**src/rtl/hex_keypad_pkg.sv**
```systemverilog
// Shared constants for the hex keypad injector: FSM state encodings and
// the split of a 4-bit key code into row and column fields.
package hex_keypad_pkg;

    // One-hot FSM encodings
    localparam int          STATE_W  = 3;
    localparam logic [2:0]  ST_IDLE  = 3'b001;
    localparam logic [2:0]  ST_PRESS = 3'b010;
    localparam logic [2:0]  ST_GAP   = 3'b100;

    // Key code layout: code[3:2] selects the row, code[1:0] the column
    localparam int CODE_W    = 4;
    localparam int FIELD_W   = 2;
    localparam int ROW_POS   = 2;
    localparam int COL_POS   = 0;
    localparam int KEY_LINES = 4;

    function automatic logic [FIELD_W-1:0] code_row(input logic [CODE_W-1:0] code);
        return code[ROW_POS +: FIELD_W];
    endfunction

    function automatic logic [FIELD_W-1:0] code_col(input logic [CODE_W-1:0] code);
        return code[COL_POS +: FIELD_W];
    endfunction

endpackage

```
**src/rtl/key_code_fifo.sv**
```systemverilog
// Small synchronous FIFO of key codes. Pointers wrap naturally because
// DEPTH is a power of two; the occupancy counter is one bit wider so that
// full and empty are unambiguous. push_ready depends only on occupancy.
module key_code_fifo
    import hex_keypad_pkg::*;
#(
    parameter int DEPTH = 4
) (
    input  logic              clock,
    input  logic              reset,
    input  logic              push_valid,
    input  logic [CODE_W-1:0] push_data,
    output logic              push_ready,
    input  logic              pop_req,
    output logic [CODE_W-1:0] pop_data,
    output logic              empty
);
    localparam int PTR_W = (DEPTH > 1) ? $clog2(DEPTH) : 1;
    localparam int CNT_W = PTR_W + 1;

    logic [CODE_W-1:0] mem_q [DEPTH];
    logic [CODE_W-1:0] mem_d [DEPTH];
    logic [PTR_W-1:0]  wr_ptr_q, wr_ptr_d;
    logic [PTR_W-1:0]  rd_ptr_q, rd_ptr_d;
    logic [CNT_W-1:0]  count_q, count_d;
    logic              full;
    logic              do_push;
    logic              do_pop;

    assign full       = (count_q == CNT_W'(DEPTH));
    assign empty      = (count_q == '0);
    assign push_ready = !full;
    assign do_push    = push_valid && !full;
    assign do_pop     = pop_req && !empty;
    assign pop_data   = mem_q[rd_ptr_q];

    // Next-state: write on push, advance pointers, track occupancy
    always_comb begin
        mem_d    = mem_q;
        wr_ptr_d = wr_ptr_q;
        rd_ptr_d = rd_ptr_q;
        count_d  = count_q;
        if (do_push) begin
            mem_d[wr_ptr_q] = push_data;
            wr_ptr_d        = wr_ptr_q + PTR_W'(1);
        end
        if (do_pop) begin
            rd_ptr_d = rd_ptr_q + PTR_W'(1);
        end
        case ({do_push, do_pop})
            2'b10:   count_d = count_q + CNT_W'(1);
            2'b01:   count_d = count_q - CNT_W'(1);
            default: count_d = count_q;
        endcase
    end

    // Storage and pointer registers, cleared asynchronously
    always_ff @(posedge clock or posedge reset) begin
        if (reset) begin
            for (int i = 0; i < DEPTH; i++) begin
                mem_q[i] <= '0;
            end
            wr_ptr_q <= '0;
            rd_ptr_q <= '0;
            count_q  <= '0;
        end else begin
            mem_q    <= mem_d;
            wr_ptr_q <= wr_ptr_d;
            rd_ptr_q <= rd_ptr_d;
            count_q  <= count_d;
        end
    end

endmodule

```
**src/rtl/hex_key_injector.sv**
```systemverilog
// Keypad-side model of a 4x4 matrix keypad. Buffered key codes are
// "pressed" one at a time for HOLD_CYC cycles, followed by GAP_CYC released
// cycles and one IDLE cycle. While pressed, Row answers the scanner's Col.
//
// Handshake: a code transfers on a rising clock edge where In_Valid and
// In_Ready are both high; In_Ready reflects only FIFO occupancy (it is low
// whenever the FIFO is full, even if a pop happens that cycle) and never
// looks at In_Valid.
module hex_key_injector
    import hex_keypad_pkg::*;
#(
    parameter int HOLD_CYC = 64,
    parameter int GAP_CYC  = 16,
    parameter int DEPTH    = 4
) (
    input  logic               clock,
    input  logic               reset,
    input  logic [3:0]         Code_In,
    input  logic               In_Valid,
    output logic               In_Ready,
    input  logic [3:0]         Col,
    output logic [3:0]         Row,
    output logic               Key_Down,
    output logic [3:0]         Cur_Code,
    output logic               Done,
    output logic               Busy,
    output logic [STATE_W-1:0] dbg_state
);
    localparam int MAX_CYC = (HOLD_CYC > GAP_CYC) ? HOLD_CYC : GAP_CYC;
    localparam int CNT_W   = (MAX_CYC > 1) ? $clog2(MAX_CYC) : 1;
    localparam logic [CNT_W-1:0] HOLD_LAST = CNT_W'(HOLD_CYC - 1);
    localparam logic [CNT_W-1:0] GAP_LAST  = CNT_W'(GAP_CYC - 1);

    logic [STATE_W-1:0] state_q, state_d;
    logic [CNT_W-1:0]   count_q, count_d;
    logic [CODE_W-1:0]  cur_code_q, cur_code_d;
    logic               fifo_pop;
    logic [CODE_W-1:0]  fifo_data;
    logic               fifo_empty;
    logic               done;

    key_code_fifo #(.DEPTH(DEPTH)) u_fifo (
        .clock      (clock),
        .reset      (reset),
        .push_valid (In_Valid),
        .push_data  (Code_In),
        .push_ready (In_Ready),
        .pop_req    (fifo_pop),
        .pop_data   (fifo_data),
        .empty      (fifo_empty)
    );

    // Press sequencer: IDLE pops the next code, PRESS holds, GAP releases
    always_comb begin
        state_d    = state_q;
        count_d    = count_q;
        cur_code_d = cur_code_q;
        fifo_pop   = 1'b0;
        done       = 1'b0;
        case (state_q)
            ST_IDLE: begin
                if (!fifo_empty) begin
                    fifo_pop   = 1'b1;
                    cur_code_d = fifo_data;
                    count_d    = '0;
                    state_d    = ST_PRESS;
                end
            end
            ST_PRESS: begin
                if (count_q == HOLD_LAST) begin
                    done    = 1'b1;
                    count_d = '0;
                    state_d = ST_GAP;
                end else begin
                    count_d = count_q + CNT_W'(1);
                end
            end
            ST_GAP: begin
                if (count_q == GAP_LAST) begin
                    count_d = '0;
                    state_d = ST_IDLE;
                end else begin
                    count_d = count_q + CNT_W'(1);
                end
            end
            default: begin
                count_d = '0;
                state_d = ST_IDLE;
            end
        endcase
    end

    // Sequencer registers; reset drops the key immediately
    always_ff @(posedge clock or posedge reset) begin
        if (reset) begin
            state_q    <= ST_IDLE;
            count_q    <= '0;
            cur_code_q <= '0;
        end else begin
            state_q    <= state_d;
            count_q    <= count_d;
            cur_code_q <= cur_code_d;
        end
    end

    assign Key_Down  = (state_q == ST_PRESS);
    assign Cur_Code  = cur_code_q;
    assign Done      = done;
    assign Busy      = (state_q != ST_IDLE) || !fifo_empty;
    assign dbg_state = state_q;

    // Row decode: the pressed key shorts its column onto its row
    always_comb begin
        Row = '0;
        if (Key_Down && Col[code_col(cur_code_q)]) begin
            Row[code_row(cur_code_q)] = 1'b1;
        end
    end

endmodule

```
**config.mk**
```make
export PLATFORM = asap7
export DESIGN_NAME = hex_key_injector
export DESIGN_NICKNAME = d
export VERILOG_FILES = /design/src/rtl/hex_keypad_pkg.sv /design/src/rtl/key_code_fifo.sv /design/src/rtl/hex_key_injector.sv
export SDC_FILE = /design/constraint.sdc
export NUM_CORES = 1
export LEC_CHECK = 0
export ABC_AREA = 0
export BUFFER_PORTS_ARGS = -buffer_cell BUFx2_ASAP7_75t_R
export CAP_MARGIN = 20
export CELL_PAD_IN_SITES_DETAIL_PLACEMENT = 0
export CELL_PAD_IN_SITES_GLOBAL_PLACEMENT = 1
export CORE_MARGIN = 1
export CORE_UTILIZATION = 43
export CORNER = TC
export DETAILED_ROUTE_END_ITERATION = 8
export GPL_ROUTABILITY_DRIVEN = 0
export GPL_TIMING_DRIVEN = 1
export PLACE_DENSITY_LB_ADDON = 0.1
export SYNTH_ARGS = -nofsm -noshare
export SYNTH_HDL_FRONTEND = slang
export SYNTH_SLANG_ARGS = --single-unit
```
**constraint.sdc**
```tcl
# times in ps, capacitances in fF
create_clock -name clock -period 300 [get_ports clock]
set_input_delay 45 -clock clock [delete_from_list [all_inputs] [get_ports clock]]
set_output_delay 45 -clock clock [all_outputs]
set_load 10 [all_outputs]
```
## After elaboration in Yosys (flattened, before gate mapping)

Index checks and enable logic that the tools add are counted.

| cells by class | value |
|---|---|
| reductions and logical operators | 12 |
| bitwise gates (word level) | 3 |
| magnitude comparators | 6 |
| add/subtract/negate cells | 5 |
| multiplexer cells | 24 |
| eq/ne operators | 12 |

Operators with widths:

| operator | count |
|---|---|
| $mux 6 | 3 |
| $pmux 6 s3 | 1 |
| $bwmux 16 | 1 |
| $mux 4 | 4 |
| $mux 3 | 3 |
| $pmux 3 s3 | 1 |
| $bmux 4 s2 | 1 |
| $demux 4 s2 | 1 |
| $add 6x1->6 const B | 1 |
| $eq 3x3->1 const B | 2 |
| $eq 6x4->1 const B | 1 |
| $eq 6x6->1 const B | 1 |
| $ge 3x3->1 const B | 2 |
| $lt 2x3->1 const B | 2 |
| $mux 1 | 6 |
| $not 2->3 | 2 |
| $pmux 3 s2 | 1 |
| $logic_and 1x1->1 | 5 |
| $add 2x1->2 const B | 2 |
| $ne 2x2->1 const B | 2 |
| $add 3x1->3 const B | 1 |
| $eq 3x1->1 const B | 1 |
| $eq 3x2->1 const B | 1 |
| $logic_not 3->1 | 1 |
| other kinds (15) | 16 |

| storage, ports and cells | value |
|---|---|
| flip-flop bits (word level) | 36 |
| logic and storage cells | 72 |
| output and inout port bits | 15 |
| input port bits | 11 |

## Logic depth before layout (Yosys ltp)

Gate-level depths: netlist (run 1).

| logic depth | value |
|---|---|
| depth in word-level cells | 6 |
| mapped depth | 6 |
| depth with buffers taken out | 4 |

## Modules after synthesis

From an unflattened synthesis (run 1), not the netlist that was laid out.

| second synthesis, totals | value |
|---|---|
| cells, all modules | 220 |
| area, all modules | 30.210 um^2 |

Modules (own cells, without submodules):

| module | cells each | instances | area an instance (um^2) | sequential area each (um^2) |
|---|---|---|---|---|
| key_code_fifo | 135 | 1 | 19.027 | 8.719 |
| hex_key_injector | 85 | 1 | 11.183 | 4.928 |

## Worst setup path before layout (run 1)

Ideal clock, no wire load.

| path | value |
|---|---|
| kind | register to output |
| from | reg state_q[1], in the netlist dbg_state[1] |
| to | out Row[0] |
| data required time | 255.0 ps |
| data arrival time | 253.9 ps |
| setup slack | 1.1 ps |
| buffers on the path | 1 |
| stages on the path, launching flop included | 5 |
| path through | DFFASRHQNx1 > INVx3 > AND3x1 > BUFx6f > AND4x1 |

| on the way | value |
|---|---|
| longest elaborated chain between the ends | 3 |

Ends and longest elaborated chain:

| item | line | source |
|---|---|---|
| start: declaration | hex_key_injector.sv:34 | `logic [STATE_W-1:0] state_q, state_d;` |
| start signal: assignment | hex_key_injector.sv:100 | `state_q <= state_d;` |
| $eq 3x2->1 | hex_key_injector.sv:106 | `assign Key_Down = (state_q == ST_PRESS);` |
| via Key_Down | hex_key_injector.sv:23 | `output logic Key_Down,` |
| $logic_and 1x1->1 | hex_key_injector.sv:115 | `if (Key_Down && Col[code_col(cur_code_q)]) begin` |
| $mux 4 | hex_key_injector.sv:115 |  |
| end: declaration | hex_key_injector.sv:22 | `output logic [3:0] Row,` |

The timed path passes the listed nets, and every way through them passes these cells.

## Worst setup path after layout (run 1)

| path | value |
|---|---|
| from | reg cur_code_q[1], in the netlist Cur_Code[1] |
| to | out Row[0] |

| on the way | value |
|---|---|
| longest elaborated chain between the ends | 4 |

Ends and longest elaborated chain:

| item | line | source |
|---|---|---|
| start: declaration | hex_key_injector.sv:36 | `logic [CODE_W-1:0] cur_code_q, cur_code_d;` |
| start signal: assignment | hex_key_injector.sv:102 | `cur_code_q <= cur_code_d;` |
| $bmux 1 s2 | hex_key_injector.sv:115 |  |
| $mux 1 (implied by the code) | hex_key_injector.sv:115 |  |
| $logic_and 1x1->1 | hex_key_injector.sv:115 |  |
| $mux 4 | hex_key_injector.sv:115 |  |

No other way between the ends. The select of a mux whose other input is x is not followed.

==> metrics.md, run 1 <==
| Metric | Value |
|---|---|
| Outcome | complete, but fails checks |
| Failing checks | negative setup slack |
| Warnings from Yosys | 1 |
| Global-route wire length before repair | 878 um |
| R2R Path End | u_fifo.rd_ptr_q[1] |
| Top cells by area, synth | DFFASRHQNx1 (46%), OA21x2 (8.5%), OA211x2 (6.3%) |
| TritonCTS clock tree | built |
| Root Driver | BUFx2 |
| CP max FO | 5 |
| Largest net degree at the start of global routing | 37 |
| Residual DRC | 0 |
| Clock transition at path regs | 36 ps |
| Most frequent cell after synthesis | INVx1 |
| Required @ worst endpoint | 255 ps |
| Pwr Density | 23400 nW/um^2 |
| Via count | 2117 |
| Worst-Skew Late Latency | 54 ps |
| Die width | 10.33 um |
| Final setup margin | -3.954 ps |
| Area Overhead vs Synth | 23.01% |
| Post-synth top area share | 45.73% |
| Hold Path End | u_fifo.mem_q[3] |
| Syn Area/Cell | 0.1388 sq um |
| N_diodes | 0 |
| Global-route track usage on M2 | 15.51% |
| GRT M3 Usage | about an eighth |
| Worst r2r path cells | 5 |
| GRT Total Usage | ~6.4% |
| Max-slew headroom | around 65% |
| DRT antenna net count | 0 |
| Synth cell types | 36 |
| Final nets | 301 |
| Flop2flop setup slack | 53 ps |
| Die area | 106.7 sq um |
| Layout Cells excl Fill | 351 |
| Post-layout min period | 304.0 ps |
| Critical Path AT | 259 ps |
| Total grt overflow | 0 |
| Final Hold Viols | 0 |
| Number of synthesized register bits | 36 |
| Setup_tns | -12.42 ps |
| Dominant cell type by area after synthesis | DFFASRHQNx1 |
| Asr flop ratio synth | 100.0% |
| Synth top cells by count | INVx1 (39), DFFASRHQNx1 (36), OA21x2 (25), NAND2x1 (21), AO21x1 (19) |
| Clk sinks | 36 |
| Fmax | 3.290 GHz |
| Drt via density | 6.031 |
| First drt pass iteration count | 4 |
| Hpwl dp | between 300 and 400 um |
| Peak supply drop | 0.004234 V |
| Routed WL per cell | 1.553 um |
| H-Tree Depth | 2 |
| Drt initial violations | 28 |
| MaxCap Viol Count | 0 |
| Startpoint Class | register |
| Final worst-path cycle share | 101.3% |
| GR Util M4 | 2.133% |
| Crit end category | output port |
| Core ar. | 66.92 sq um |
| Cts bufs inserted | 5 |
| Initial Util | 44.60% |
| Hold path depth | 2 |
| Final Max Slew Viols | 0 |
| WL final | 545 um |
| FILL cells | roughly 380 |
| FF-to-FF Start | dbg_state[1] |
| Area of the multi-input gates | 13.60 sq um |
| Slew @ Worst Pin | 113.2 ps |
| RSZ-0062 raised after global routing | true |
| Post-Syn Area | 29.85 sq um |
| Final setup violating endpoints | 4 |
| Die height | 10.33 um |
| Num rows | 30 |
| FF/Latch Area | between 10 and 15 sq um |
| Hold wc startpoint | Code_In[3] |
| Io pins | 26 |
| Ratio of cells with drive above 1 in the final layout | between 30% and 40% |
| Number of cells produced by synthesis | 215 |
| Worst Hold Class | input port to register |
| Port bufs | 25 |
| Number of global-route vias before repair | 1869 |
| Ys flop type | DFFASRHQNx1 |
| Clk buf depth | 2 |
| Top Usage Layer GRT | M2 |
| Setup Skew | 6.030 ps |
| Sequential area share after synthesis | 45.73% |
| Placed insts | 336 |
| Critical path type | register to output port |
| Leakage | 25.93 nW |
## cell usage in the layout (no fill, tap or decap), types with 2 or more instances in the layout
| master | count |
|---|---|
| BUFx8 | 2 |
| DFFASRHQNx1 | 36 |
| BUFx3 | 16 |
| XOR2x2 | 2 |
| NOR2x2 | 2 |
| XNOR2x1 | 2 |
| AND4x1 | 6 |
| OA211x2 | 16 |
| BUFx6f | 5 |
| INVx1 | 39 |
| OA21x2 | 25 |
| AND3x1 | 4 |
| AND3x2 | 2 |
| OR5x1 | 2 |
| BUFx2 | 24 |
| AND2x2 | 2 |
| AO21x1 | 19 |
| NAND2x1 | 21 |
| OR2x2 | 6 |
| OR3x1 | 6 |
| TIEHIx1 | 36 |
| INVx3 | 2 |
| XNOR2x2 | 3 |
## kinds of logic (layout without fill, tap and decap cells)
| family | count (synthesis) | count (layout) | share of synthesized area (%) |
|---|---|---|---|
| AOI/OAI and AO/OA | 66 | 66 | 23.35 |
| other | 1 | 36 | 0.1466 |
| DFF | 36 | 36 | 45.73 |
| xor gates and xnor gates | 8 | 8 | 4.446 |
| and+or+nand+nor | 56 | 56 | 17.54 |
| buffers and inverters | 48 | 89 | 8.793 |
## cell type report
| type | instances | area share, % |
|---|---|---|
| Tie cell | 36 | 4.289 |
| Multi-Input combinational cell | 130 | 37.05 |
| Inverter | 41 | 5.004 |
| Clock inverter | 1 | 0.1986 |
| Sequential cell | 36 | 37.17 |
| Timing Repair Buffer | 40 | 9.571 |
| Clock buffer | 7 | 1.946 |
| Tap cell | 60 | 4.766 |
## how the worst max path moves through the flow
stage	end	start	slack [ps]	cells after the start
2_1_floorplan	Row[0]	dbg_state[1]	1	4
3_3_place_gp	Row[0]	dbg_state[1]	47	4
3_5_place_dp	Row[2]	dbg_state[1]	45	4
4_1_cts	Row[2]	Cur_Code[1]	-5	5
5_1_grt	Row[0]	Cur_Code[1]	-12	5
6_report	Row[0]	Cur_Code[1]	-4	5
## per-layer routing
layer,wire [um],up-vias
M5,12,0
M4,41,17
M6,0,0
M2,238,1167
M1,-,827
M3,252,106
M7,0,-
## metrics by stage
stage                     area (sq um)  power [mW]  hold WS, ps  worst slack, ps  utilization [%]
after floorplan                  31.38      0.7043        55.67            1.060                -
after global placement           34.86      0.7570        70.86            47.20            52.09
after detailed placement         34.86      0.7581        70.37            44.94            52.09
after CTS                        36.28      0.8538        13.12           -5.091            54.20
after global routing             36.71      0.8924        10.92           -12.48            54.86
final                            36.71      0.8589        15.07           -3.954            54.86
## power by group
group / switching [mW] / internal (mW)
clock: 0.0477 / 0.0406
combinational: 0.262 / 0.238
sequential: 0.0452 / 0.226
total: 0.354 / 0.504
## state kept, by name, summed over array words and instances, names as in the netlist
register,cells
u_fifo.mem_q,16
count_q,6
Cur_Code,4
dbg_state,3
u_fifo.count_q,3
u_fifo.rd_ptr_q,2
u_fifo.wr_ptr_q,2
## critical path: stages, from the launching register on
cell and delay [ps]:
DFFASRHQNx1 78, NAND2x1 13, OA211x2 39, NOR2x2 15, AND4x1 36, BUFx6f 25
## timing repair
item / 4_1_cts / 5_1_grt
setup buffers: 2 / 5
resized for setup: 18 / 0
hold buffers: 0 / 0
pin swaps: 2 / 2
setup endpoints to repair: 6 / 6
Note: power is estimated with default switching activity, not from simulation.
==> run 2: changes to the inputs <==
--- a/config.mk
+++ b/config.mk
@@ -11,7 +11,7 @@
 export CELL_PAD_IN_SITES_DETAIL_PLACEMENT = 0
 export CELL_PAD_IN_SITES_GLOBAL_PLACEMENT = 1
 export CORE_MARGIN = 1
-export CORE_UTILIZATION = 43
+export CORE_UTILIZATION = 42
 export CORNER = TC
 export DETAILED_ROUTE_END_ITERATION = 8
 export GPL_ROUTABILITY_DRIVEN = 0
==> constraint.sdc (replaced) <==
# times in ps, capacitances in fF
create_clock -name clock -period 269 [get_ports clock]
set_input_delay 40.35 -clock clock [delete_from_list [all_inputs] [get_ports clock]]
set_output_delay 40.35 -clock clock [all_outputs]
set_load 10 [all_outputs]
==> run 2 against run 1 <==
The flow still finishes with violations (negative setup slack). Sequential share of layout area is 0.24 points higher. Critical endpoint is now Row[2]. Sequential power is 10% higher. Highest routed layer unchanged. Critical path depth is the same. Largest cell class is now multi-input gates. Hold slack worse by 2.3 ps.
==> metrics.md, run 2 (synthesized netlist as in run 1, its figures left out) <==
| Metric | Value |
|---|---|
| Outcome | complete, but fails checks |
| Failing checks | negative setup slack |
| Drt via density | 6.063 (+0.53%) |
| Crit end category | output port |
| Hpwl dp | 401.5 um (+1.8%) |
| Residual DRC | 0 (unchanged) |
| CP max FO | 5 (unchanged) |
| Total grt overflow | 0 (unchanged) |
| Max reg flops | 16 (unchanged) |
| GRT Total Usage | 6.288% (-0.13 points) |
| Critical path type | register to output port |
| FILL cells | 402 (+4.7%) |
| Hold buffer count at CTS | 0 (unchanged) |
| Final Hold Viols | 0 (unchanged) |
| Area Overhead vs Synth | 22.23% |
| Biggest register | u_fifo.mem_q |
| Final worst-path cycle share | 110.7% |
| Worst Hold Class | input port to register |
| Root Driver | BUFx2 |
| Initial Util | 44.02% (-0.58 points) |
| Final Cell Area | 36.48 sq um (-0.64%) |
| Most frequent cells in the layout | INVx1 (39), DFFASRHQNx1 (36), TIEHIx1 (36), OA21x2 (25), BUFx2 (22) |
| Routed WL per cell | 1.550 um (-0.17%) |
| Clk sinks | 36 (unchanged) |
| First drt pass iteration count | 3 (-1) |
| Pwr Density | 25560 nW/um^2 (+9.2%) |
| Number of global-route vias before repair | 1914 (+2.4%) |
| Via count | 2116 (-0.047%) |
| H-Tree Depth | 2 (unchanged) |
| Io pins | 26 (unchanged) |
| Drt initial violations | 50 (+79%) |
| Final setup margin | -28.79 ps (-24.83 ps) |
| Final Max Slew Viols | 0 (unchanged) |
| Max-slew headroom | 64.75% (+0.12 points) |
| Slew @ Worst Pin | 112.8 ps (-0.3731 ps) |
| Setup Skew | 4.005 ps (-2.025 ps) |
| Hold Path End | u_fifo.mem_q[15] |
| FF/Latch Area | 13.65 sq um (unchanged) |
| Startpoint Class | register |
| Setup crit start | Cur_Code[1] |
| Die height | 10.43 um (+0.95%) |
| Die width | 10.43 um (+0.95%) |
| Required @ worst endpoint | 229 ps (-26 ps) |
| Worst-Skew Late Latency | 51 ps (-3 ps) |
| Area of the multi-input gates | 13.68 sq um (+0.54%) |
| Fmax | 3.358 GHz |
| Hold path depth | 2 (unchanged) |
| FF-to-FF Start | dbg_state[1] |
| Clk buf depth | 2 (unchanged) |
| Final nets | 302 (+0.33%) |
| Largest net degree at the start of global routing | 37 (unchanged) |
| Num rows | 30 (unchanged) |
| Peak supply drop | 0.004881 V (+15%) |
| WL final | 541 um (-0.73%) |
| Ratio of cells with drive above 1 in the final layout | 40.48% (+1.3 points) |
| Core ar. | 67.80 sq um (+1.3%) |
| Leakage | 25.85 nW (-0.30%) |
| Hold wc startpoint | Code_In[3] |
| TritonCTS clock tree | built |
| Global-route wire length before repair | 894 um (+1.8%) |
| Critical Path AT | 257 ps (-2 ps) |
| Post-layout min period | ~300 ps |
| R2R Path End | u_fifo.rd_ptr_q[1] |
| Worst r2r path cells | 5 (unchanged) |
| Port bufs | 25 (unchanged) |
| Setup_tns | -153.2 ps (-140.8 ps) |
| MaxCap Viol Count | 0 (unchanged) |
| Final setup violating endpoints | 6 (+2) |
| Cts bufs inserted | 5 (unchanged) |
| Placed Area | 35.28 sq um (+1.2%) |
| Flop2flop setup slack | 24 ps (-29 ps) |
| Most common cell after layout, fill and taps aside | INVx1 |
| Clock transition at path regs | 30 ps (-6 ps) |
| DRT antenna net count | 0 (unchanged) |
| N_diodes | 0 (unchanged) |
| Die area | 108.8 sq um (+1.9%) |
| RSZ-0062 raised after global routing | true |
==> run 2: cell types whose count changed in the layout (fill, tap and decap cells not counted), sizes merged <==
cell,delta
BUF,-1
INV,-1
==> run 2: layer usage <==
layer | vias up | global-route usage [%] | routed length [um]
M1 | 825 | - | -
M2 | 1166 | 14.88 | 228
M4 | 13 | 2.365 | 47
M5 | 0 | 1.537 | 9
M7 | - | 0 | 0
M6 | 0 | 0 | 0
M3 | 112 | 11.99 | 256
==> run 2: repair_timing <==
item,CTS,global route
resized for setup,19,1
endpoints found under the setup margin,7,7
cloned,0,0
pin swaps,2,0
setup buffers,2,2
==> run 2: metrics by stage <==
step                      utilization (%)  power (mW)  setup WS (ps)  std cells  hold WS (ps)
after detailed placement            52.04      0.8581          15.33        340         70.61
after CTS                           53.53      0.9362         -30.67        347         11.71
after global placement              52.04      0.8570          18.40        340         70.64
final                               53.81      0.9323         -28.79        349         12.78
after global routing                53.81      0.9696         -38.46        349         8.946
after floorplan                         -      0.7862         -11.57        250         51.02
==> run 2: power breakdown <==
part | switching [mW] | internal, mW
clock | 0.0472 | 0.0192
sequential | 0.0458 | 0.252
combinational | 0.297 | 0.270
total | 0.390 | 0.542
==> run 2: layout make-up <==
type | count | area share [%]
Clock buffer | 5 | 0.9992
Inverter | 41 | 5.036
Multi-Input combinational cell | 130 | 37.49
Sequential cell | 36 | 37.41
Tap cell | 60 | 4.796
Tie cell | 36 | 4.317
Timing Repair Buffer | 41 | 9.952
==> run 2: worst max-delay path by stage <==
stage | to | slack [ps] | cells after the start
after floorplan | Row[0] | -12 | 4
after global placement | Row[2] | 18 | 5
after detailed placement | Row[1] | 15 | 5
after CTS | Row[1] | -31 | 5
after global routing | Row[2] | -38 | 5
final | Row[2] | -29 | 5
==> run 2: critical path, cell delays in order (launching register included) <==
cell and delay, ps:
DFFASRHQNx1 78, NAND2x1 13, OA211x2 39, NOR2x2 14, AND4x2 38, BUFx6f 24
